The PDK used here is IHP SG13G2 with a modified .lib file: the timing, capacitance and power values were changed, while the .lef, .gds and wire RC files are unchanged. All results below are for the modified .lib, and differ from what the original PDK gives.

[src/rtl/fp_mul_arbiter.sv]
// Round-robin (or fixed-priority with FP_MUL_ARB_FIXED_PRIO_EN) sharing of one pipelined
// multiplier; credit-gated issue, tag tracking through LAT cycles, FWFT response FIFO.
module fp_mul_arbiter #(
   parameter int N          = 16,
   parameter int NUM_REQ    = 4,
   parameter int LAT        = 3,
   parameter int FIFO_DEPTH = 8,
   localparam int ID_W      = (NUM_REQ > 1) ? $clog2(NUM_REQ) : 1
) (
   input  logic                 clk,
   input  logic                 rst,
   input  logic [NUM_REQ-1:0]   req_valid,
   output logic [NUM_REQ-1:0]   req_ready,
   input  logic [NUM_REQ*N-1:0] req_a,
   input  logic [NUM_REQ*N-1:0] req_b,
   output logic [N-1:0]         mul_a,
   output logic [N-1:0]         mul_b,
   input  logic [N-1:0]         mul_result,
   output logic                 resp_valid,
   input  logic                 resp_ready,
   output logic [N-1:0]         resp_data,
   output logic [ID_W-1:0]      resp_id,
   output logic                 busy
);
   localparam int CNT_W = $clog2(FIFO_DEPTH + 1);
   localparam int AW    = (FIFO_DEPTH > 1) ? $clog2(FIFO_DEPTH) : 1;

   function automatic logic [ID_W-1:0] next_id(input logic [ID_W-1:0] id);
      return (id == ID_W'(NUM_REQ - 1)) ? '0 : id + 1'b1;
   endfunction

   function automatic logic [AW-1:0] next_addr(input logic [AW-1:0] addr);
      return (addr == AW'(FIFO_DEPTH - 1)) ? '0 : addr + 1'b1;
   endfunction

   logic [N-1:0]     req_a_arr [NUM_REQ];
   logic [N-1:0]     req_b_arr [NUM_REQ];
   logic [ID_W-1:0]  grant_id;
   logic [ID_W-1:0]  search_idx;
   logic             grant_any;
   logic             credit_ok;
   logic             xfer;
   logic [CNT_W-1:0] inflight_cnt_reg, inflight_cnt_next;
   logic [CNT_W-1:0] fifo_cnt_reg, fifo_cnt_next;
   logic [LAT:0]     tag_valid_reg;
   logic [ID_W-1:0]  tag_id_reg [LAT+1];
   logic [N-1:0]     mul_a_reg, mul_b_reg;
   logic [N-1:0]     data_mem [FIFO_DEPTH];
   logic [ID_W-1:0]  id_mem [FIFO_DEPTH];
   logic [AW-1:0]    wr_ptr_reg, rd_ptr_reg;
   logic             fifo_push, fifo_pop;

   genvar gi;
   generate
      for (gi = 0; gi < NUM_REQ; gi++) begin : g_req
         assign req_a_arr[gi] = req_a[gi*N +: N];
         assign req_b_arr[gi] = req_b[gi*N +: N];
         assign req_ready[gi] = xfer && (grant_id == ID_W'(gi));
      end
   endgenerate

`ifdef FP_MUL_ARB_FIXED_PRIO_EN
   always_comb begin
      grant_id   = '0;
      grant_any  = 1'b0;
      search_idx = '0;
      for (int k = 0; k < NUM_REQ; k++) begin
         if (!grant_any && req_valid[search_idx]) begin
            grant_id  = search_idx;
            grant_any = 1'b1;
         end
         search_idx = next_id(search_idx);
      end
   end
`else
   logic [ID_W-1:0] ptr_reg;

   // Search begins one past the last winner so every requester gets a turn.
   always_comb begin
      grant_id   = '0;
      grant_any  = 1'b0;
      search_idx = next_id(ptr_reg);
      for (int k = 0; k < NUM_REQ; k++) begin
         if (!grant_any && req_valid[search_idx]) begin
            grant_id  = search_idx;
            grant_any = 1'b1;
         end
         search_idx = next_id(search_idx);
      end
   end

   always_ff @(posedge clk) begin
      if (rst)       ptr_reg <= ID_W'(NUM_REQ - 1);
      else if (xfer) ptr_reg <= grant_id;
   end
`endif

   // The multiplier cannot stall, so every in-flight op must already own a FIFO slot.
   assign credit_ok = ({1'b0, inflight_cnt_reg} + {1'b0, fifo_cnt_reg}) < (CNT_W+1)'(FIFO_DEPTH);
   assign xfer      = grant_any && credit_ok;
   assign fifo_push = tag_valid_reg[LAT];
   assign fifo_pop  = resp_valid && resp_ready;

   always_ff @(posedge clk) begin
      if (rst) begin
         mul_a_reg <= '0;
         mul_b_reg <= '0;
      end else if (xfer) begin
         mul_a_reg <= req_a_arr[grant_id];
         mul_b_reg <= req_b_arr[grant_id];
      end
   end

   always_ff @(posedge clk) begin
      if (rst) begin
         tag_valid_reg <= '0;
         for (int s = 0; s <= LAT; s++) tag_id_reg[s] <= '0;
      end else begin
         tag_valid_reg <= {tag_valid_reg[LAT-1:0], xfer};
         tag_id_reg[0] <= grant_id;
         for (int s = 1; s <= LAT; s++) tag_id_reg[s] <= tag_id_reg[s-1];
      end
   end

   always_comb begin
      inflight_cnt_next = inflight_cnt_reg;
      if (xfer && !fifo_push)      inflight_cnt_next = inflight_cnt_reg + 1'b1;
      else if (!xfer && fifo_push) inflight_cnt_next = inflight_cnt_reg - 1'b1;
      fifo_cnt_next = fifo_cnt_reg;
      if (fifo_push && !fifo_pop)      fifo_cnt_next = fifo_cnt_reg + 1'b1;
      else if (!fifo_push && fifo_pop) fifo_cnt_next = fifo_cnt_reg - 1'b1;
   end

   always_ff @(posedge clk) begin
      if (rst) begin
         inflight_cnt_reg <= '0;
         fifo_cnt_reg     <= '0;
         wr_ptr_reg       <= '0;
         rd_ptr_reg       <= '0;
      end else begin
         inflight_cnt_reg <= inflight_cnt_next;
         fifo_cnt_reg     <= fifo_cnt_next;
         if (fifo_push) wr_ptr_reg <= next_addr(wr_ptr_reg);
         if (fifo_pop)  rd_ptr_reg <= next_addr(rd_ptr_reg);
      end
   end

   always_ff @(posedge clk) begin
      if (fifo_push) begin
         data_mem[wr_ptr_reg] <= mul_result;
         id_mem[wr_ptr_reg]   <= tag_id_reg[LAT];
      end
   end

   assign mul_a      = mul_a_reg;
   assign mul_b      = mul_b_reg;
   assign resp_valid = (fifo_cnt_reg != '0);
   assign resp_data  = resp_valid ? data_mem[rd_ptr_reg] : '0;
   assign resp_id    = resp_valid ? id_mem[rd_ptr_reg] : '0;
   assign busy       = (inflight_cnt_reg != '0) || (fifo_cnt_reg != '0);
endmodule

[config.mk]
export PLATFORM = ihp-sg13g2
export DESIGN_NAME = fp_mul_arbiter
export DESIGN_NICKNAME = d
export VERILOG_FILES = /design/src/rtl/fp_mul_arbiter.sv
export SDC_FILE = /design/constraint.sdc
export NUM_CORES = 1
export LEC_CHECK = 0
export BUFFER_PORTS_ARGS = -buffer_cell sg13g2_buf_2
export CAP_MARGIN = 40
export CORE_ASPECT_RATIO = 0.7
export CORE_MARGIN = 22
export CORE_UTILIZATION = 56
export CTS_CLUSTER_SIZE = 6
export DETAILED_ROUTE_END_ITERATION = 6
export LIB_FILES = /design/modified/sg13g2_stdcell_typ_1p20V_25C.lib
export PLACE_DENSITY = 0.82
export SLEW_MARGIN = 10
export SYNTH_ARGS = -nofsm -noshare
export SYNTH_HDL_FRONTEND = slang
export SYNTH_SLANG_ARGS = --single-unit
[constraint.sdc]
create_clock -name clk -period 1.75 [get_ports clk]
set_input_delay 0.2625 -clock clk [delete_from_list [all_inputs] [get_ports clk]]
set_output_delay 0.2625 -clock clk [all_outputs]
set_load 0.02 [all_outputs]
[ihp-sg13g2_excerpts/config.mk]
# Some lines of ihp-sg13g2/config.mk
# The design's config.mk overrides what is set with ?=.
export DONT_USE_CELLS += \
sg13g2_lgcp_1 \
sg13g2_sighold \
sg13g2_slgcp_1 \
sg13g2_dfrbp_2
export IO_PLACER_V ?= Metal2
export IO_PLACER_H ?= Metal3
export CORE_MARGIN ?= 17.5
export PLACE_DENSITY ?= 0.65
export MIN_ROUTING_LAYER    ?= Metal2
export MAX_ROUTING_LAYER    ?= Metal5
[ihp-sg13g2_excerpts/tech.lef]
# Some lines of ihp-sg13g2/lef/sg13g2_tech.lef
LAYER Metal2
  TYPE ROUTING ;
  DIRECTION VERTICAL ;
  PITCH 0.48 ;
  WIDTH 0.20 ;
END Metal2
LAYER Metal3
  TYPE ROUTING ;
  DIRECTION HORIZONTAL ;
  PITCH 0.42 ;
  WIDTH 0.20 ;
END Metal3
LAYER Metal4
  TYPE ROUTING ;
  DIRECTION VERTICAL ;
  PITCH 0.48 ;
  WIDTH 0.20 ;
END Metal4
LAYER Metal5
  TYPE ROUTING ;
  DIRECTION HORIZONTAL ;
  PITCH 0.42 ;
  WIDTH 0.20 ;
END Metal5
# Some lines of ihp-sg13g2/lef/sg13g2_stdcell.lef
SITE CoreSite
  CLASS CORE ;
  SIZE 0.48 BY 3.78 ;
END CoreSite
[ihp-sg13g2_excerpts/setRC.tcl]
# Some lines of ihp-sg13g2/setRC.tcl
# kohm/um and pF/um, for estimates until the routed wires are extracted.
set_layer_rc -layer Metal2 -resistance 2.53519E-03 -capacitance 1.69121E-04
set_layer_rc -layer Metal3 -resistance 1.54329E-03 -capacitance 1.82832E-04
set_layer_rc -layer Metal4 -resistance 6.31424E-04 -capacitance 1.66454E-04
set_layer_rc -layer Metal5 -resistance 6.84051E-04 -capacitance 8.57431E-05
set_wire_rc -signal -resistance 2.07259E-03 -capacitance 1.73072E-04
set_wire_rc -clock -resistance 2.48603E-03 -capacitance 1.44812E-04
[ihp-sg13g2_excerpts/modified/cells.lib]
/* Modified .lib (not the original IHP SG13G2 values) */
/* An excerpt, not the whole library; the values are the modified ones that the flow read. It holds,
   for a selection of cell families, the type with the most total area after synthesis (run 1). It
   also covers part of the worst setup path after layout (run 1). Delay tables are given for some
   arcs of that path, cut to the rows and columns near its slews and loads. Of an arc's conditions,
   only those that set its delay on the path are kept. Further tables are examples, with their first
   few index points only. Everything else is left out. */
/* /design/modified/sg13g2_stdcell_typ_1p20V_25C.lib (modified) */
library (sg13g2_stdcell_typ_1p20V_25C) {
  delay_model : table_lookup;
  capacitive_load_unit (1,pf);
  leakage_power_unit : "1pW";
  time_unit : "1ns";
  voltage_unit : "1V";
  nom_voltage : 1.2;
  power_lut_template (POWER_7x7ds1) {
    variable_1 : input_transition_time;
    variable_2 : total_output_net_capacitance;
  }
  lu_table_template (TIMING_DELAY_7x7ds1) {
    variable_1 : input_net_transition;
    variable_2 : total_output_net_capacitance;
  }
  power_lut_template (passive_POWER_7x1ds1) {
    variable_1 : input_transition_time;
  }
  cell (sg13g2_a22oi_1) {
    area : 10.8486;
    cell_leakage_power : 94.4282;
    pin (Y) {
      direction : "output";
      function : "!((A1*A2)+(B1*B2))";
      max_capacitance : 0.3;
      timing () {
        related_pin : "A2";
        timing_sense : negative_unate;
        timing_type : combinational;
        when : "(A1 * B1)";
        cell_rise (TIMING_DELAY_7x7ds1) {
          index_1 ("0.0186, 0.0966, 0.174");
          index_2 ("0.001, 0.0234");
          values ( \
            "0.0834923, 0.261351", \
            "0.124355, 0.307293", \
            "0.149935, 0.345859" \
          );
        }
      }
    }
    pin (A1) {
      direction : "input";
      capacitance : 0.00440713;
      rise_capacitance : 0.00437441;
      fall_capacitance : 0.00443984;
    }
    pin (A2) {
      direction : "input";
      capacitance : 0.00439588;
      rise_capacitance : 0.00446883;
      fall_capacitance : 0.00432295;
    }
    pin (B1) {
      direction : "input";
      capacitance : 0.00431378;
      rise_capacitance : 0.00450857;
      fall_capacitance : 0.00411899;
    }
    pin (B2) {
      direction : "input";
      capacitance : 0.00428185;
      rise_capacitance : 0.00437188;
      fall_capacitance : 0.00419184;
    }
  }
  cell (sg13g2_and3_1) {
    area : 12.7008;
    pin (X) {
      direction : "output";
      function : "(A*B*C)";
      max_capacitance : 0.3;
      timing () {
        related_pin : "A";
        timing_sense : positive_unate;
        timing_type : combinational;
        cell_rise (TIMING_DELAY_7x7ds1) {
          index_1 ("0.0186, 0.0966");
          index_2 ("0.001, 0.0234, 0.039");
          values ( \
            "0.139346, 0.256537, 0.32468", \
            "0.188635, 0.306618, 0.375207" \
          );
        }
      }
    }
    pin (A) {
      direction : "input";
      capacitance : 0.00253572;
      rise_capacitance : 0.0025286;
      fall_capacitance : 0.00254283;
    }
    pin (B) {
      direction : "input";
      capacitance : 0.00251441;
      rise_capacitance : 0.00255653;
      fall_capacitance : 0.00247229;
    }
    pin (C) {
      direction : "input";
      capacitance : 0.00252248;
      rise_capacitance : 0.00257661;
      fall_capacitance : 0.00246835;
    }
  }
  cell (sg13g2_and4_1) {
    area : 14.5152;
    cell_leakage_power : 121.527;
    pin (X) {
      direction : "output";
      function : "(A*B*C*D)";
      max_capacitance : 0.3;
    }
    pin (A) {
      direction : "input";
      capacitance : 0.00236977;
      rise_capacitance : 0.0023564;
      fall_capacitance : 0.00238314;
    }
    pin (B) {
      direction : "input";
      capacitance : 0.00249579;
      rise_capacitance : 0.00253026;
      fall_capacitance : 0.00246131;
    }
    pin (C) {
      direction : "input";
      capacitance : 0.00249119;
      rise_capacitance : 0.00253497;
      fall_capacitance : 0.00244741;
    }
    pin (D) {
      direction : "input";
      capacitance : 0.00249915;
      rise_capacitance : 0.00255237;
      fall_capacitance : 0.00244592;
    }
  }
  cell (sg13g2_buf_16) {
    area : 45.36;
    pin (X) {
      direction : "output";
      function : "A";
      max_capacitance : 4.8;
      timing () {
        related_pin : "A";
        timing_sense : positive_unate;
        timing_type : combinational;
        cell_rise (TIMING_DELAY_7x7ds1) {
          index_1 ("0.0186, 0.0966");
          index_2 ("0.001, 0.3744, 0.624");
          values ( \
            "0.0604472, 0.140337, 0.187923", \
            "0.101099, 0.182278, 0.229764" \
          );
        }
      }
    }
    pin (A) {
      direction : "input";
      capacitance : 0.0192664;
      rise_capacitance : 0.0195895;
      fall_capacitance : 0.0189433;
    }
  }
  cell (sg13g2_buf_2) {
    area : 9.072;
    cell_leakage_power : 87.1416;
    pin (X) {
      direction : "output";
      function : "A";
      max_capacitance : 0.6;
    }
    pin (A) {
      direction : "input";
      capacitance : 0.00295976;
      rise_capacitance : 0.00300919;
      fall_capacitance : 0.00291034;
    }
  }
  cell (sg13g2_dfrbpq_1) {
    area : 48.9888;
    cell_leakage_power : 301.204;
    pin (Q) {
      direction : "output";
      function : "IQ";
      max_capacitance : 0.3;
    }
    pin (CLK) {
      direction : "input";
      capacitance : 0.00282507;
      rise_capacitance : 0.00302874;
      fall_capacitance : 0.00258746;
      internal_power () {
        rise_power (passive_POWER_7x1ds1) {
          index_1 ("0.0186, 0.0966");
          values ( \
            "0.0143608, 0.0138587" \
          );
        }
      }
    }
    pin (D) {
      direction : "input";
      capacitance : 0.00144801;
      rise_capacitance : 0.00143772;
      fall_capacitance : 0.00145831;
    }
    pin (RESET_B) {
      direction : "input";
      capacitance : 0.00518839;
      rise_capacitance : 0.00519852;
      fall_capacitance : 0.00517995;
    }
    ff (IQ,IQN) {
      clear : "RESET_B'";
      clocked_on : "CLK";
      next_state : "D";
    }
  }
  cell (sg13g2_dfrbpq_2) {
    area : 50.8032;
    pin (Q) {
      direction : "output";
      function : "IQ";
      max_capacitance : 0.6;
      timing () {
        related_pin : "CLK";
        timing_sense : non_unate;
        timing_type : rising_edge;
        cell_fall (TIMING_DELAY_7x7ds1) {
          index_1 ("0.0186, 0.0966");
          index_2 ("0.001, 0.0468, 0.078");
          values ( \
            "0.16346, 0.224586, 0.258943", \
            "0.200286, 0.261341, 0.295736" \
          );
        }
      }
    }
    pin (CLK) {
      direction : "input";
      capacitance : 0.00283464;
      rise_capacitance : 0.00303865;
      fall_capacitance : 0.00259662;
    }
    pin (D) {
      direction : "input";
      capacitance : 0.00145175;
      rise_capacitance : 0.0014416;
      fall_capacitance : 0.0014619;
    }
    pin (RESET_B) {
      direction : "input";
      capacitance : 0.00523333;
      rise_capacitance : 0.0052439;
      fall_capacitance : 0.00522453;
    }
    ff (IQ,IQN) {
      clear : "RESET_B'";
      clocked_on : "CLK";
      next_state : "D";
    }
  }
  cell (sg13g2_inv_1) {
    area : 5.4432;
    cell_leakage_power : 27.0914;
    pin (Y) {
      direction : "output";
      function : "!(A)";
      max_capacitance : 0.3;
      timing () {
        related_pin : "A";
        timing_sense : negative_unate;
        timing_type : combinational;
        cell_rise (TIMING_DELAY_7x7ds1) {
          index_1 ("0.0186, 0.0966");
          index_2 ("0.001, 0.0234, 0.039");
          values ( \
            "0.0185082, 0.0764072, 0.115323", \
            "0.0358501, 0.114641, 0.155108" \
          );
        }
      }
    }
    pin (A) {
      direction : "input";
      capacitance : 0.00412913;
      rise_capacitance : 0.00420365;
      fall_capacitance : 0.00405462;
    }
  }
  cell (sg13g2_mux2_1) {
    area : 18.144;
    cell_leakage_power : 98.5356;
    pin (X) {
      direction : "output";
      function : "(!S*A0)+(S*A1)";
      max_capacitance : 0.3;
      timing () {
        related_pin : "A0";
        timing_sense : positive_unate;
        timing_type : combinational;
        cell_rise (TIMING_DELAY_7x7ds1) {
          index_1 ("0.0186, 0.0966");
          index_2 ("0.001, 0.0234, 0.039");
          values ( \
            "0.116644, 0.220909, 0.286447", \
            "0.169077, 0.273834, 0.339514" \
          );
        }
      }
      internal_power () {
        related_pin : "S";
        rise_power (POWER_7x7ds1) {
          index_1 ("0.0186, 0.0966, 0.174");
          index_2 ("0.001, 0.0234");
          values ( \
            "0.0154305, 0.0160775", \
            "0.0152752, 0.0158894", \
            "0.0152222, 0.015716" \
          );
        }
      }
    }
    pin (A0) {
      direction : "input";
      capacitance : 0.00272494;
      rise_capacitance : 0.00276655;
      fall_capacitance : 0.00268332;
    }
    pin (A1) {
      direction : "input";
      capacitance : 0.00282692;
      rise_capacitance : 0.00286836;
      fall_capacitance : 0.00278547;
    }
    pin (S) {
      direction : "input";
      capacitance : 0.0049493;
      rise_capacitance : 0.00499466;
      fall_capacitance : 0.00490395;
    }
  }
  cell (sg13g2_nand3_1) {
    area : 9.072;
    cell_leakage_power : 33.1302;
    pin (Y) {
      direction : "output";
      function : "!(A*B*C)";
      max_capacitance : 0.3;
      timing () {
        related_pin : "A";
        timing_sense : negative_unate;
        timing_type : combinational;
        cell_rise (TIMING_DELAY_7x7ds1) {
          index_1 ("0.0186, 0.0966");
          index_2 ("0.001, 0.0234, 0.039");
          values ( \
            "0.0361222, 0.126036, 0.187003", \
            "0.0695048, 0.186639, 0.249566" \
          );
        }
      }
      internal_power () {
        related_pin : "C";
        rise_power (POWER_7x7ds1) {
          index_1 ("0.0186, 0.0966");
          index_2 ("0.001, 0.0234, 0.039");
          values ( \
            "0.00279404, 0.0028082, 0.00276114", \
            "0.00254182, 0.00268145, 0.00267456" \
          );
        }
      }
    }
    pin (A) {
      direction : "input";
      capacitance : 0.00290857;
      rise_capacitance : 0.0029449;
      fall_capacitance : 0.00287224;
    }
    pin (B) {
      direction : "input";
      capacitance : 0.00303958;
      rise_capacitance : 0.00314606;
      fall_capacitance : 0.00293311;
    }
    pin (C) {
      direction : "input";
      capacitance : 0.00300896;
      rise_capacitance : 0.00313125;
      fall_capacitance : 0.00288667;
    }
  }
  cell (sg13g2_nor2_1) {
    area : 7.2576;
    cell_leakage_power : 54.7295;
    pin (Y) {
      direction : "output";
      function : "!(A+B)";
      max_capacitance : 0.3;
    }
    pin (A) {
      direction : "input";
      capacitance : 0.00374004;
      rise_capacitance : 0.00370498;
      fall_capacitance : 0.00377509;
    }
    pin (B) {
      direction : "input";
      capacitance : 0.00359044;
      rise_capacitance : 0.00368111;
      fall_capacitance : 0.00349977;
    }
  }
  cell (sg13g2_nor4_2) {
    area : 21.7728;
    pin (Y) {
      direction : "output";
      function : "!(A+B+C+D)";
      max_capacitance : 0.6;
      timing () {
        related_pin : "D";
        timing_sense : negative_unate;
        timing_type : combinational;
        cell_rise (TIMING_DELAY_7x7ds1) {
          index_1 ("0.0186, 0.0966");
          index_2 ("0.001, 0.0468, 0.078");
          values ( \
            "0.0753417, 0.411296, 0.634796", \
            "0.10471, 0.442293, 0.666657" \
          );
        }
      }
    }
    pin (A) {
      direction : "input";
      capacitance : 0.00708342;
      rise_capacitance : 0.00700159;
      fall_capacitance : 0.00716524;
    }
    pin (B) {
      direction : "input";
      capacitance : 0.00703211;
      rise_capacitance : 0.00701077;
      fall_capacitance : 0.00705344;
    }
    pin (C) {
      direction : "input";
      capacitance : 0.00697663;
      rise_capacitance : 0.00701118;
      fall_capacitance : 0.00694208;
    }
    pin (D) {
      direction : "input";
      capacitance : 0.00680678;
      rise_capacitance : 0.00703398;
      fall_capacitance : 0.00657959;
    }
  }
  cell (sg13g2_o21ai_1) {
    area : 9.072;
    cell_leakage_power : 46.8568;
    pin (Y) {
      direction : "output";
      function : "!((A1+A2)*B1)";
      max_capacitance : 0.3;
      timing () {
        related_pin : "A1";
        timing_sense : negative_unate;
        timing_type : combinational;
        cell_rise (TIMING_DELAY_7x7ds1) {
          index_1 ("0.0186, 0.0966");
          index_2 ("0.001, 0.0234, 0.039");
          values ( \
            "0.0862255, 0.288479, 0.426969", \
            "0.122999, 0.330281, 0.469137" \
          );
        }
      }
    }
    pin (A1) {
      direction : "input";
      capacitance : 0.00485503;
      rise_capacitance : 0.00498842;
      fall_capacitance : 0.00472164;
    }
    pin (A2) {
      direction : "input";
      capacitance : 0.00481046;
      rise_capacitance : 0.00507966;
      fall_capacitance : 0.00454127;
    }
    pin (B1) {
      direction : "input";
      capacitance : 0.00462187;
      rise_capacitance : 0.00475145;
      fall_capacitance : 0.00449228;
    }
  }
  cell (sg13g2_or2_1) {
    area : 9.072;
    cell_leakage_power : 78.1286;
    pin (X) {
      direction : "output";
      function : "(A+B)";
      max_capacitance : 0.3;
      timing () {
        related_pin : "A";
        timing_sense : positive_unate;
        timing_type : combinational;
        cell_rise (TIMING_DELAY_7x7ds1) {
          index_1 ("0.0186, 0.0966");
          index_2 ("0.001, 0.0234, 0.039");
          values ( \
            "0.0546757, 0.118671, 0.160801", \
            "0.0907245, 0.155227, 0.197409" \
          );
        }
      }
    }
    pin (A) {
      direction : "input";
      capacitance : 0.00313531;
      rise_capacitance : 0.00312331;
      fall_capacitance : 0.0031473;
    }
    pin (B) {
      direction : "input";
      capacitance : 0.00291734;
      rise_capacitance : 0.00298318;
      fall_capacitance : 0.00285149;
    }
  }
  cell (sg13g2_tiehi) {
    area : 7.2576;
    cell_leakage_power : 38.3236;
    pin (L_HI) {
      direction : "output";
      function : "1";
    }
  }
  cell (sg13g2_xor2_1) {
    area : 14.5152;
    cell_leakage_power : 86.864;
    pin (X) {
      direction : "output";
      function : "(A^B)";
      max_capacitance : 0.3;
      timing () {
        related_pin : "A";
        timing_sense : non_unate;
        timing_type : combinational;
        cell_rise (TIMING_DELAY_7x7ds1) {
          index_1 ("0.0186, 0.0966, 0.174");
          index_2 ("0.001, 0.0234, 0.039");
          values ( \
            "0.0563772, 0.18304, 0.269792", \
            "0.083846, 0.214816, 0.30185", \
            "0.100656, 0.241565, 0.329327" \
          );
        }
      }
    }
    pin (A) {
      direction : "input";
      capacitance : 0.00672197;
      rise_capacitance : 0.00680197;
      fall_capacitance : 0.00664195;
    }
    pin (B) {
      direction : "input";
      capacitance : 0.00600866;
      rise_capacitance : 0.00610362;
      fall_capacitance : 0.00591371;
    }
  }
}
The following results are with the modified .lib, not the original.
# After elaboration in Yosys (flattened, before gate mapping)

Memory sizes are Yosys's and may differ from the RTL's. A register that Yosys moved wholly into a read port is not among the register bits.
Cells that the tools add are included.

Add/subtract/negate cells: 11
$lt $le $gt $ge: 6
Equal/unequal tests: 9
Multiplexer cells: 47
Bitwise gates (word level): 5
Reductions and logical operators: 25

Operators by type and width:

| cell                  | number |
|---|---|
| $mux W16              | 5 |
| $bmux W16 S2          | 2 |
| $mux W2               | 13 |
| $mux W3               | 6 |
| $mux W4               | 4 |
| $logic_and A1 B1 Y1   | 13 |
| $mux W1               | 13 |
| $eq A2 B2 Y1 const B  | 6 |
| $lt A2 B3 Y1 const B  | 4 |
| $add A2 B1 Y2 const B | 4 |
| $add A4 B1 Y4 const B | 2 |
| $bmux W1 S2           | 4 |
| $reduce_bool A4 Y1    | 2 |
| $sub A4 B1 Y4 const B | 2 |
| $add A3 B1 Y3 const B | 2 |
| $eq A3 B3 Y1 const B  | 2 |
| $logic_not A1 Y1      | 6 |
| $add A4 B4 Y5         | 1 |
| $lt A5 B4 Y1 const B  | 1 |
| $or A1 B1 Y1          | 4 |
| $reduce_bool A2 Y1    | 2 |
| $ge A3 B3 Y1 const B  | 1 |
| $not A2 Y3            | 1 |
| $eq A2 B1 Y1 const B  | 1 |
| other kinds (2)       | 2 |

Register bits after elaboration: 52
Memory bits (writable): 152
Bits of input ports: 151
Output and inout port bits: 56
Logic and storage cells: 114
Memories kept: 3

Memories:

| name       | depth | bits a word | read ports | clocked after memory_dff | write ports | line | source |
|---|---|---|---|---|---|---|---|
| data_mem   | 8     | 16          | 1          | 1                        | 1           | 48   | `logic [N-1:0] data_mem [FIFO_DEPTH];` |
| id_mem     | 8     | 2           | 1          | 1                        | 1           | 49   | `logic [ID_W-1:0] id_mem [FIFO_DEPTH];` |
| tag_id_reg | 4     | 2           | 4          | 0                        | 4           | 46   | `logic [ID_W-1:0] tag_id_reg [LAT+1];` |

# Depth between registers and ports, before layout

Gate-level depths: netlist (run 1).

Word-level depth: 19
Mapped depth: 10
Mapped depth without buffers: 6

# Worst setup path before layout (run 1)

No wires, ideal clock.

Path kind: input to output
Start point: in req_valid[3]
End point: out req_ready[0]
Arrival: 1410 ps
Required time: 1487 ps
Slack: 77 ps
Stages: 8
Path buffers: 3
Cell sequence: buf_8 nor2b_2 o21ai_1 and3_1 buf_8 and2_2 buf_8 and2_1

Cells in the longest elaborated chain, start to end: 14
Elaborated cells between the ends (all ways): 25
Those cells by class: mux: 16; reduce/logical: 9

Ends and longest elaborated chain:

| element                                                        | line    | source |
|---|---|---|
| start, declared                                                | 12      | `input logic [NUM_REQ-1:0] req_valid,` |
| $bmux W1 S2                                                    | 84      | `if (!grant_any && req_valid[search_idx]) begin` |
| $mux W1 (implied by the code)                                  | 84      |  |
| $mux W1                                                        | 84      |  |
| $logic_not A1 Y1                                               | 84      |  |
| $logic_and A1 B1 Y1                                            | 84      |  |
| $mux W1                                                        | 84      |  |
| $logic_not A1 Y1                                               | 84      |  |
| $logic_and A1 B1 Y1                                            | 84      |  |
| $mux W1                                                        | 84      |  |
| $logic_not A1 Y1                                               | 84      |  |
| $logic_and A1 B1 Y1                                            | 84      |  |
| $mux W2 / $mux W1 (equally long branches)                      | 84      |  |
| $logic_not A2 Y1 / $logic_and A1 B1 Y1 (equally long branches) | 58, 100 |  |
| $logic_and A1 B1 Y1 (*)                                        | 58      | `assign req_ready[gi] = xfer && (grant_id == ID_W'(gi));` |
| end, declared                                                  | 13      | `output logic [NUM_REQ-1:0] req_ready,` |

Every way passes the cells marked *; elsewhere a longest branch is shown, timed or not. The select of a mux whose other input is x is not followed.

# Worst setup path in the final report (run 1)

Start point: reg inflight_cnt_reg[0]
End point: out req_ready[1]

Cells in the longest elaborated chain, start to end: 4

Ends and longest elaborated chain:

| element                | line | source |
|---|---|---|
| start, declared        | 43   | `logic [CNT_W-1:0] inflight_cnt_reg, inflight_cnt_next;` |
| start signal, assigned | 141  | `inflight_cnt_reg <= inflight_cnt_next;` |
| $add A4 B4 Y5          | 99   | `assign credit_ok = ({1'b0, inflight_cnt_reg} + {1'b0, fifo_cnt_reg}) < (CNT_W+1)'(FIFO_DEPTH);` |
| $lt A5 B4 Y1           | 99   |  |
| $logic_and A1 B1 Y1    | 100  | `assign xfer = grant_any && credit_ok;` |
| $logic_and A1 B1 Y1    | 58   |  |

No other way between the ends.

# The excerpt's cells in the synthesized netlist (run 1)

Cells by type:

| cell                          | number | total area (um2) |
|---|---|---|
| dfrbpq_1                      | 207    | 10140.7 |
| mux2_1                        | 150    | 2721.6 |
| nand3_1                       | 61     | 553.4 |
| nor2_1                        | 58     | 420.9 |
| and4_1                        | 27     | 391.9 |
| a22oi_1                       | 36     | 390.5 |
| buf_2                         | 35     | 317.5 |
| xor2_1                        | 7      | 101.6 |
| o21ai_1                       | 11     | 99.8 |
| buf_16                        | 2      | 90.7 |
| or2_1                         | 7      | 63.5 |
| inv_1                         | 9      | 49.0 |
| and3_1                        | 3      | 38.1 |
| nor4_2                        | 1      | 21.8 |
| tiehi                         | 1      | 7.3 |
| types not in the excerpt (22) | 254    | 3598.0 |
| all cells                     | 869    | 19006.3 |

# Cell delays on the worst setup path of the routed design (run 1)

Loads are pin plus wire capacitance. Wire resistance can move a delay away from a plain table lookup.

Path kind: register to output
Clock arrival at the launching flip-flop: 0.3356 ns

Arcs:

| cell     | timing arc | transitions  | input wire delay (ns) | input transition (ns) | fanout | load (pF) | cell delay (ns) | output arrival (ns) |
|---|---|---|---|---|---|---|---|---|
| dfrbpq_2 | CLK to Q   | rise to fall | 0.0000                | 0.0268                | 2      | 0.0204    | 0.1930          | 0.5286 |
| a22oi_1  | A2 to Y    | fall to rise | 0.0005                | 0.0431                | 2      | 0.0158    | 0.2147          | 0.7437 |
| nor3_2   | A to Y     | rise to fall | 0.0003                | 0.2242                | 2      | 0.0116    | 0.1276          | 0.8716 |
| buf_2    | A to X     | fall to fall | 0.0002                | 0.0835                | 1      | 0.0092    | 0.1105          | 0.9823 |
| nor4_2   | D to Y     | fall to rise | 0.0001                | 0.0310                | 1      | 0.0113    | 0.1555          | 1.1379 |
| buf_8    | A to X     | rise to rise | 0.0001                | 0.1869                | 2      | 0.0506    | 0.1525          | 1.2906 |
| buf_16   | A to X     | rise to rise | 0.0014                | 0.0473                | 4      | 0.0196    | 0.0794          | 1.3713 |
| and3_1   | A to X     | rise to rise | 0.0003                | 0.0218                | 1      | 0.0044    | 0.1594          | 1.5309 |
| buf_2    | A to X     | rise to rise | 0.0000                | 0.0575                | 1      | 0.0330    | 0.1334          | 1.6643 |

Arrival: 1.6655 ns
Required time: 1.4875 ns
Slack: -0.1780 ns

The following results are with the modified .lib, not the original.
==> key figures, run 1 <==
Outcome
  • Status: complete, but fails checks
  • Failing checks: setup timing

Synth
  • Ys Warns: 1
  • Syn_area_per_cell: 21.9 um2
  • Cell with the most instances after synthesis: dfrbpq_1
  • Synth area leaders: dfrbpq_1, mux2_1, mux4_1, nand3_1, nor2_1
  • Syn Inst Count: 869
  • Post-synth top area cell: dfrbpq_1
  • Top cells by count, synth: dfrbpq_1, mux2_1, nand3_1
  • Seq cells post-synth: 207
  • Sequential fraction of the synthesis area: 0.534
  • Ys flop type: dfrbpq_1
  • Netlist Area Pre-Place: 19,000 um2
  • Yosys top cell area share: 0.534
  • Netlist cell types: 37

Pwr
  • Max IR drop VDD: 0.0124 V
  • Clock power share: 0.349
  • Switching portion of total power: 0.171
  • Internal power: 14.6 mW
  • Combinational fraction of design power: 0.142
  • LEAKAGE: 422 nW
  • Psw: 3.02 mW
  • Register share of total power: 0.510
  • Pwr Density: 682 nW/um2

Clock tree
  • Hold bufs inserted after CTS: 0
  • CTS Sinks: 207
  • CTS tree: built
  • CTS Root Cell: buf_8
  • Number of CTS-inserted buffers: 44
  • H-tree depth: 3
  • Clock tree buffer depth: 3
  • Clock Latency Late Sink: 0.34 ns
  • Reg clk slew, reported paths: 0.03 ns

Worst setup path
  • Crit Path Max Fanout: 4
  • Delay of the slowest cell on the worst path: 0.21 ns
  • Crit path DAT: 1.67 ns
  • Most frequent CP cell: buf_2
  • Critical Path Sink Type: primary output
  • Worst Setup Start Kind: register
  • Critical path's slowest cell: a22oi_1
  • Crit path buf inv count: 4
  • WS Path Type: reg2out
  • Crit path max-delay family: buffers and inverters
  • CP Data Required Time: 1.49 ns
  • CP cell instances: a22oi_1 -> nor3_2 -> buf_2 -> nor4_2 -> buf_8 -> buf_16 -> and3_1 -> buf_2

Routing
  • DRT Pass-1 Iters: 7
  • Detailed Route Iter0 Violations: 490
  • DRC Markers: 0
  • DR WL/cell: 32.7 um
  • Drt total wl: 45.4 mm
  • Routed Antenna Nets: 0
  • Vias: 8,419
  • Vias per inst: 6.07

STA
  • Tmin final: 1.93 ns
  • Max-slew violations: 0
  • Worst hold slack: 0.157 ns
  • RSZ-0062 raised after global routing: yes
  • Tcrit/Tclk final: 1.10
  • Max Clock Freq: 519 MHz
  • Worst-Margin Slew: 0.435 ns
  • Max-fanout violation count: 0
  • Skew final: 0.0129 ns
  • Setup violations, final: 16
  • Final Hold Vio Count: 0
  • Crit path setup slack, layout: -0.178 ns
  • Max_slew headroom: 0.826

Finish
  • Final nets: 1,535
  • Final Util: 0.777
  • Largest Register: data_mem
  • Diode count: 0
  • Fraction of layout cells with a size suffix above 1: 0.291
  • P&R area growth vs syn: 35.9%
  • Fill cells: 1,157
  • Max reg flops: 128

Floorplan
  • Die Span Y: 198 um
  • Ports: 207
  • Initial Util: 0.572
  • Die area: 52,300 um2
  • Core Area: 33,200 um2
  • Die Wd: 264 um
  • Std-Cell Rows: 40
  • Tap Count: 0

Placement
  • DP HPWL: 30.7 mm
  • PortBufs: 206
  • Gpl congestion: 0.606

Worst hold path
  • HP Class: in2reg

GRT
  • Vias in the first global route: 8,677
  • Remaining Overflow, GRT: 0
  • Largest net degree at the start of global routing: 9
  • All-Layer GR Usage: 0.104
  • First-pass GRT wire length: 63.1 mm
  • Initial antenna violation count: 0

Job
  • Max-Cap Viols: 0
## logic make-up after synthesis
kind of cell / synth area share
other cells: 0.000382
simple gates: 0.136
buf+inv: 0.0597
flops: 0.534
compound gates: 0.0456
mux: 0.215
xor+xnor: 0.00916
## final cells by class
class	instances	area, um2	share of cell area
inverter	9	49.0	0.00190
timing repair buffer	362	4160	0.161
sequential	207	10200	0.393
clock buffer	50	2050	0.0794
tie	207	1500	0.0582
multi-input combinational	553	7900	0.306
## power by group through the flow
| stage | clock, mW | combinational [mW] | sequential, mW |
|---|---|---|---|
| after floorplan | 0 | 1.49 | 9.02 |
| after global placement | 0 | 2.16 | 9.02 |
| after detailed placement | 0 | 2.19 | 9.03 |
| after CTS | 6.12 | 2.34 | 8.97 |
| after global routing | 6.32 | 2.65 | 9.00 |
| final | 6.14 | 2.50 | 8.98 |
## worst paths after layout
check,slack (ns),cells after the start,from,endpoint
worst max-delay path,-0.18,8,inflight_cnt_reg[0]$_SDFFE_PP0P_,req_ready[1]
worst min-delay path,0.16,2,rst,mul_a[14]$_SDFFE_PP0P_
worst max register to register,-0.06,10,inflight_cnt_reg[0]$_SDFFE_PP0P_,inflight_cnt_reg[2]$_SDFFE_PP0P_
worst min register to register,0.27,1,tag_id_reg[0][0]$_SDFF_PP0_,tag_id_reg[0][2]$_SDFF_PP0_
## cells in the final DEF, fill, tap and decap left out, types with 6 or more instances in the layout
cell type and count:
o21ai_1 11, a21oi_1 17, or2_1 6, tiehi 207, buf_2 238, inv_1 9
nand2b_1 25, nand2_2 13, nor2_1 57, nor2b_1 16, mux4_1 36, a21oi_2 13
and4_1 27, nor3_1 16, buf_4 8, a22oi_1 36, nand2_1 10, xor2_1 7
dfrbpq_1 198, mux2_1 150, dfrbpq_2 9, nor3_2 16, buf_16 52, buf_1 68
nand3_1 61, buf_8 46
## metrics by stage
stage / setup slack, ns / area (um2) / power (mW) / instances / TNS (ns)
CTS: -0.0777 / 25100 / 17.4 / 1375 / -0.449
detailed placement: -0.0858 / 22500 / 11.2 / 1298 / -1.09
finish: -0.178 / 25800 / 17.6 / 1388 / -1.02
floorplan: 0.0773 / 20500 / 10.5 / 1075 / 0
global placement: -0.0158 / 22500 / 11.2 / 1298 / -0.0257
global route: -0.274 / 25800 / 18.0 / 1388 / -3.30
## per-layer routing
metal | wire, um | up-vias | track usage
Metal5 | 3 | - | 0
Metal4 | 1940 | 2 | 0
Metal1 | - | 4146 | -
Metal2 | 24900 | 3997 | 0.262
Metal3 | 18500 | 274 | 0.164
## what timing repair did
action,CTS,global route
setup endpoints to repair,21,56
endpoints found under the hold margin,0,0
setup buffers,27,18
pin swaps,12,52
gates resized for setup,54,82
gates cloned,0,0
No activity file was read; power rests on OpenSTA's default activity.
==> inputs of run 2 (changes only) <==
- CORE_ASPECT_RATIO: 0.7 -> 0.6
- CTS_CLUSTER_DIAMETER: not set -> 40
The following results are with the modified .lib, not the original.
==> key figures, run 2 (synthesis gave the netlist of run 1 again) <==
GRT
  • All-Layer GR Usage: 0.102
  • Initial antenna violation count: 0
  • Vias in the first global route: 8,549
  • Largest net degree at the start of global routing: 9
  • Remaining Overflow, GRT: 0
  • First-pass GRT wire length: 62.5 mm

Pwr
  • Max IR drop VDD: 0.00634 V
  • Psw: 3.01 mW
  • Clock power share: 0.356
  • LEAKAGE: 415 nW
  • Register share of total power: 0.503
  • Internal power: 14.8 mW
  • Combinational fraction of design power: 0.141
  • Switching portion of total power: 0.168
  • Pwr Density: 690 nW/um2

STA
  • Tmin final: 1.91 ns
  • Skew final: 0.00887 ns
  • Crit path setup slack, layout: -0.157 ns
  • RSZ-0062 raised after global routing: yes
  • Tcrit/Tclk final: 1.09
  • Setup violations, final: 19
  • Max-slew violations: 0
  • Worst-Margin Slew: 0.361 ns
  • Worst hold slack: 0.181 ns
  • Final Hold Vio Count: 0
  • Max_slew headroom: 0.856
  • Max-fanout violation count: 0
  • Total negative slack: -0.840 ns
  • Max Clock Freq: 524 MHz

Worst setup path
  • Worst Setup Start Kind: register
  • R2R Setup Slk: -0.08 ns
  • CP Data Required Time: 1.49 ns
  • Capturing point of the worst reg2reg path: mul_a[10]$_SDFFE_PP0P_
  • WS Path Type: reg2out
  • R2R depth: 9
  • Crit path DAT: 1.64 ns
  • Crit Path Max Fanout: 5
  • CP startpoint: ptr_reg[0]$_SDFFE_PP1P_
  • Critical Path Sink Type: primary output
  • Reg2reg start: ptr_reg[0]$_SDFFE_PP1P_

Routing
  • DR WL/cell: 30.5 um
  • Vias: 8,202
  • Routed Antenna Nets: 0
  • Vias per inst: 5.83
  • DRT Pass-1 Iters: 4
  • Wire length on Metal2: 24.4 mm
  • Detailed Route Iter0 Violations: 490
  • Drt total wl: 42.9 mm
  • DRC Markers: 0
  • Wire length on Metal4: 1.24 mm
  • Metal3 WL: 17.3 mm

Floorplan
  • Tap Count: 0
  • Std-Cell Rows: 37
  • Die Span Y: 187 um
  • Die area: 52,600 um2
  • Die Wd: 282 um
  • Initial Util: 0.572
  • Ports: 207
  • Core Area: 33,200 um2

Clock tree
  • Number of CTS-inserted buffers: 47
  • CTS Sinks: 207
  • Reg clk slew, reported paths: 0.03 ns
  • Hold bufs inserted after CTS: 0
  • CTS tree: built
  • CTS Root Cell: buf_8
  • Clock tree buffer depth: 3
  • H-tree depth: 3
  • Clock Latency Late Sink: 0.34 ns

Finish
  • Max reg flops: 128
  • Fill cells: 1,195
  • Fraction of layout cells with a size suffix above 1: 0.286
  • P&R area growth vs syn: 36.1%
  • Commonest non-fill, non-tap cell in the layout: buf_2
  • Largest Register: data_mem
  • Most frequent cells in the layout: buf_2, tiehi, dfrbpq_1
  • Final nets: 1,549
  • Diode count: 0

Placement
  • Gpl congestion: 0.503
  • PortBufs: 206
  • DP HPWL: 30.7 mm
  • Post-place setup slack: -0.0679 ns

Worst hold path
  • HP Class: in2reg
  • Hold path depth: 2
  • Hold Startpoint: rst
  • Hold endpoint: mul_a[2]$_SDFFE_PP0P_

Outcome
  • Status: complete, but fails checks
  • Failing checks: setup timing

Job
  • Max-Cap Viols: 0
==> run 2: cell count changes in the layout (fill, tap and decap cells not counted), sizes merged <==
cell | previous run | this run
buf | 412 | 431
==> run 2: layer usage <==
metal   part of all wire  GRT usage
Metal2              0.57      0.266
Metal5                 0          0
Metal4             0.029    0.00178
Metal3              0.40      0.156
==> run 2: worst max-delay path, cell delays in order (launching register included) <==
cell	delay, ns
dfrbpq_2	0.21
nand2b_2	0.16
a21o_1	0.17
and3_1	0.25
and2_2	0.24
and2_1	0.16
buf_2	0.12
==> run 2: cell type report <==
type                       count  area (um2)  area share
sequential                   207       10200       0.392
multi-input combinational    553        7910       0.306
timing repair buffer         373        4090       0.158
clock buffer                  58        2170      0.0840
tie                          207        1500      0.0581
inverter                       9        49.0     0.00189
==> run 2: metrics by stage <==
stage	power, mW	util	cells	cell area (um2)
2_1_floorplan	10.5	-	1075	20500
3_3_place_gp	11.2	0.679	1308	22600
3_5_place_dp	11.2	0.679	1308	22600
4_1_cts	17.7	0.757	1384	25200
5_1_grt	18.2	0.779	1407	25900
6_report	17.9	0.779	1407	25900
==> run 2: worst max path at each step <==
stage / endpoint / depth (start not counted)
2_1_floorplan: req_ready[0] / 8
3_5_place_dp: mul_b[10]$_SDFFE_PP0P_ / 9
5_1_grt: req_ready[0] / 6
4_1_cts: req_ready[1] / 6
3_3_place_gp: mul_b[15]$_SDFFE_PP0P_ / 9
6_report: req_ready[0] / 6
==> run 2: power by group through the flow <==
stage / combinational [mW] / sequential [mW] / clock (mW)
2_1_floorplan: 1.49 / 9.02 / 0
3_3_place_gp: 2.14 / 9.02 / 0
3_5_place_dp: 2.18 / 9.03 / 0
4_1_cts: 2.31 / 8.98 / 6.38
5_1_grt: 2.67 / 9.00 / 6.58
6_report: 2.51 / 8.98 / 6.36
==> run 2: timing repair <==
item / CTS / global route
endpoints found under the setup margin: 24 / 59
pin swaps: 20 / 60
endpoints found under the hold margin: 0 / 0
setup buffers: 18 / 30
resized for setup: 52 / 64
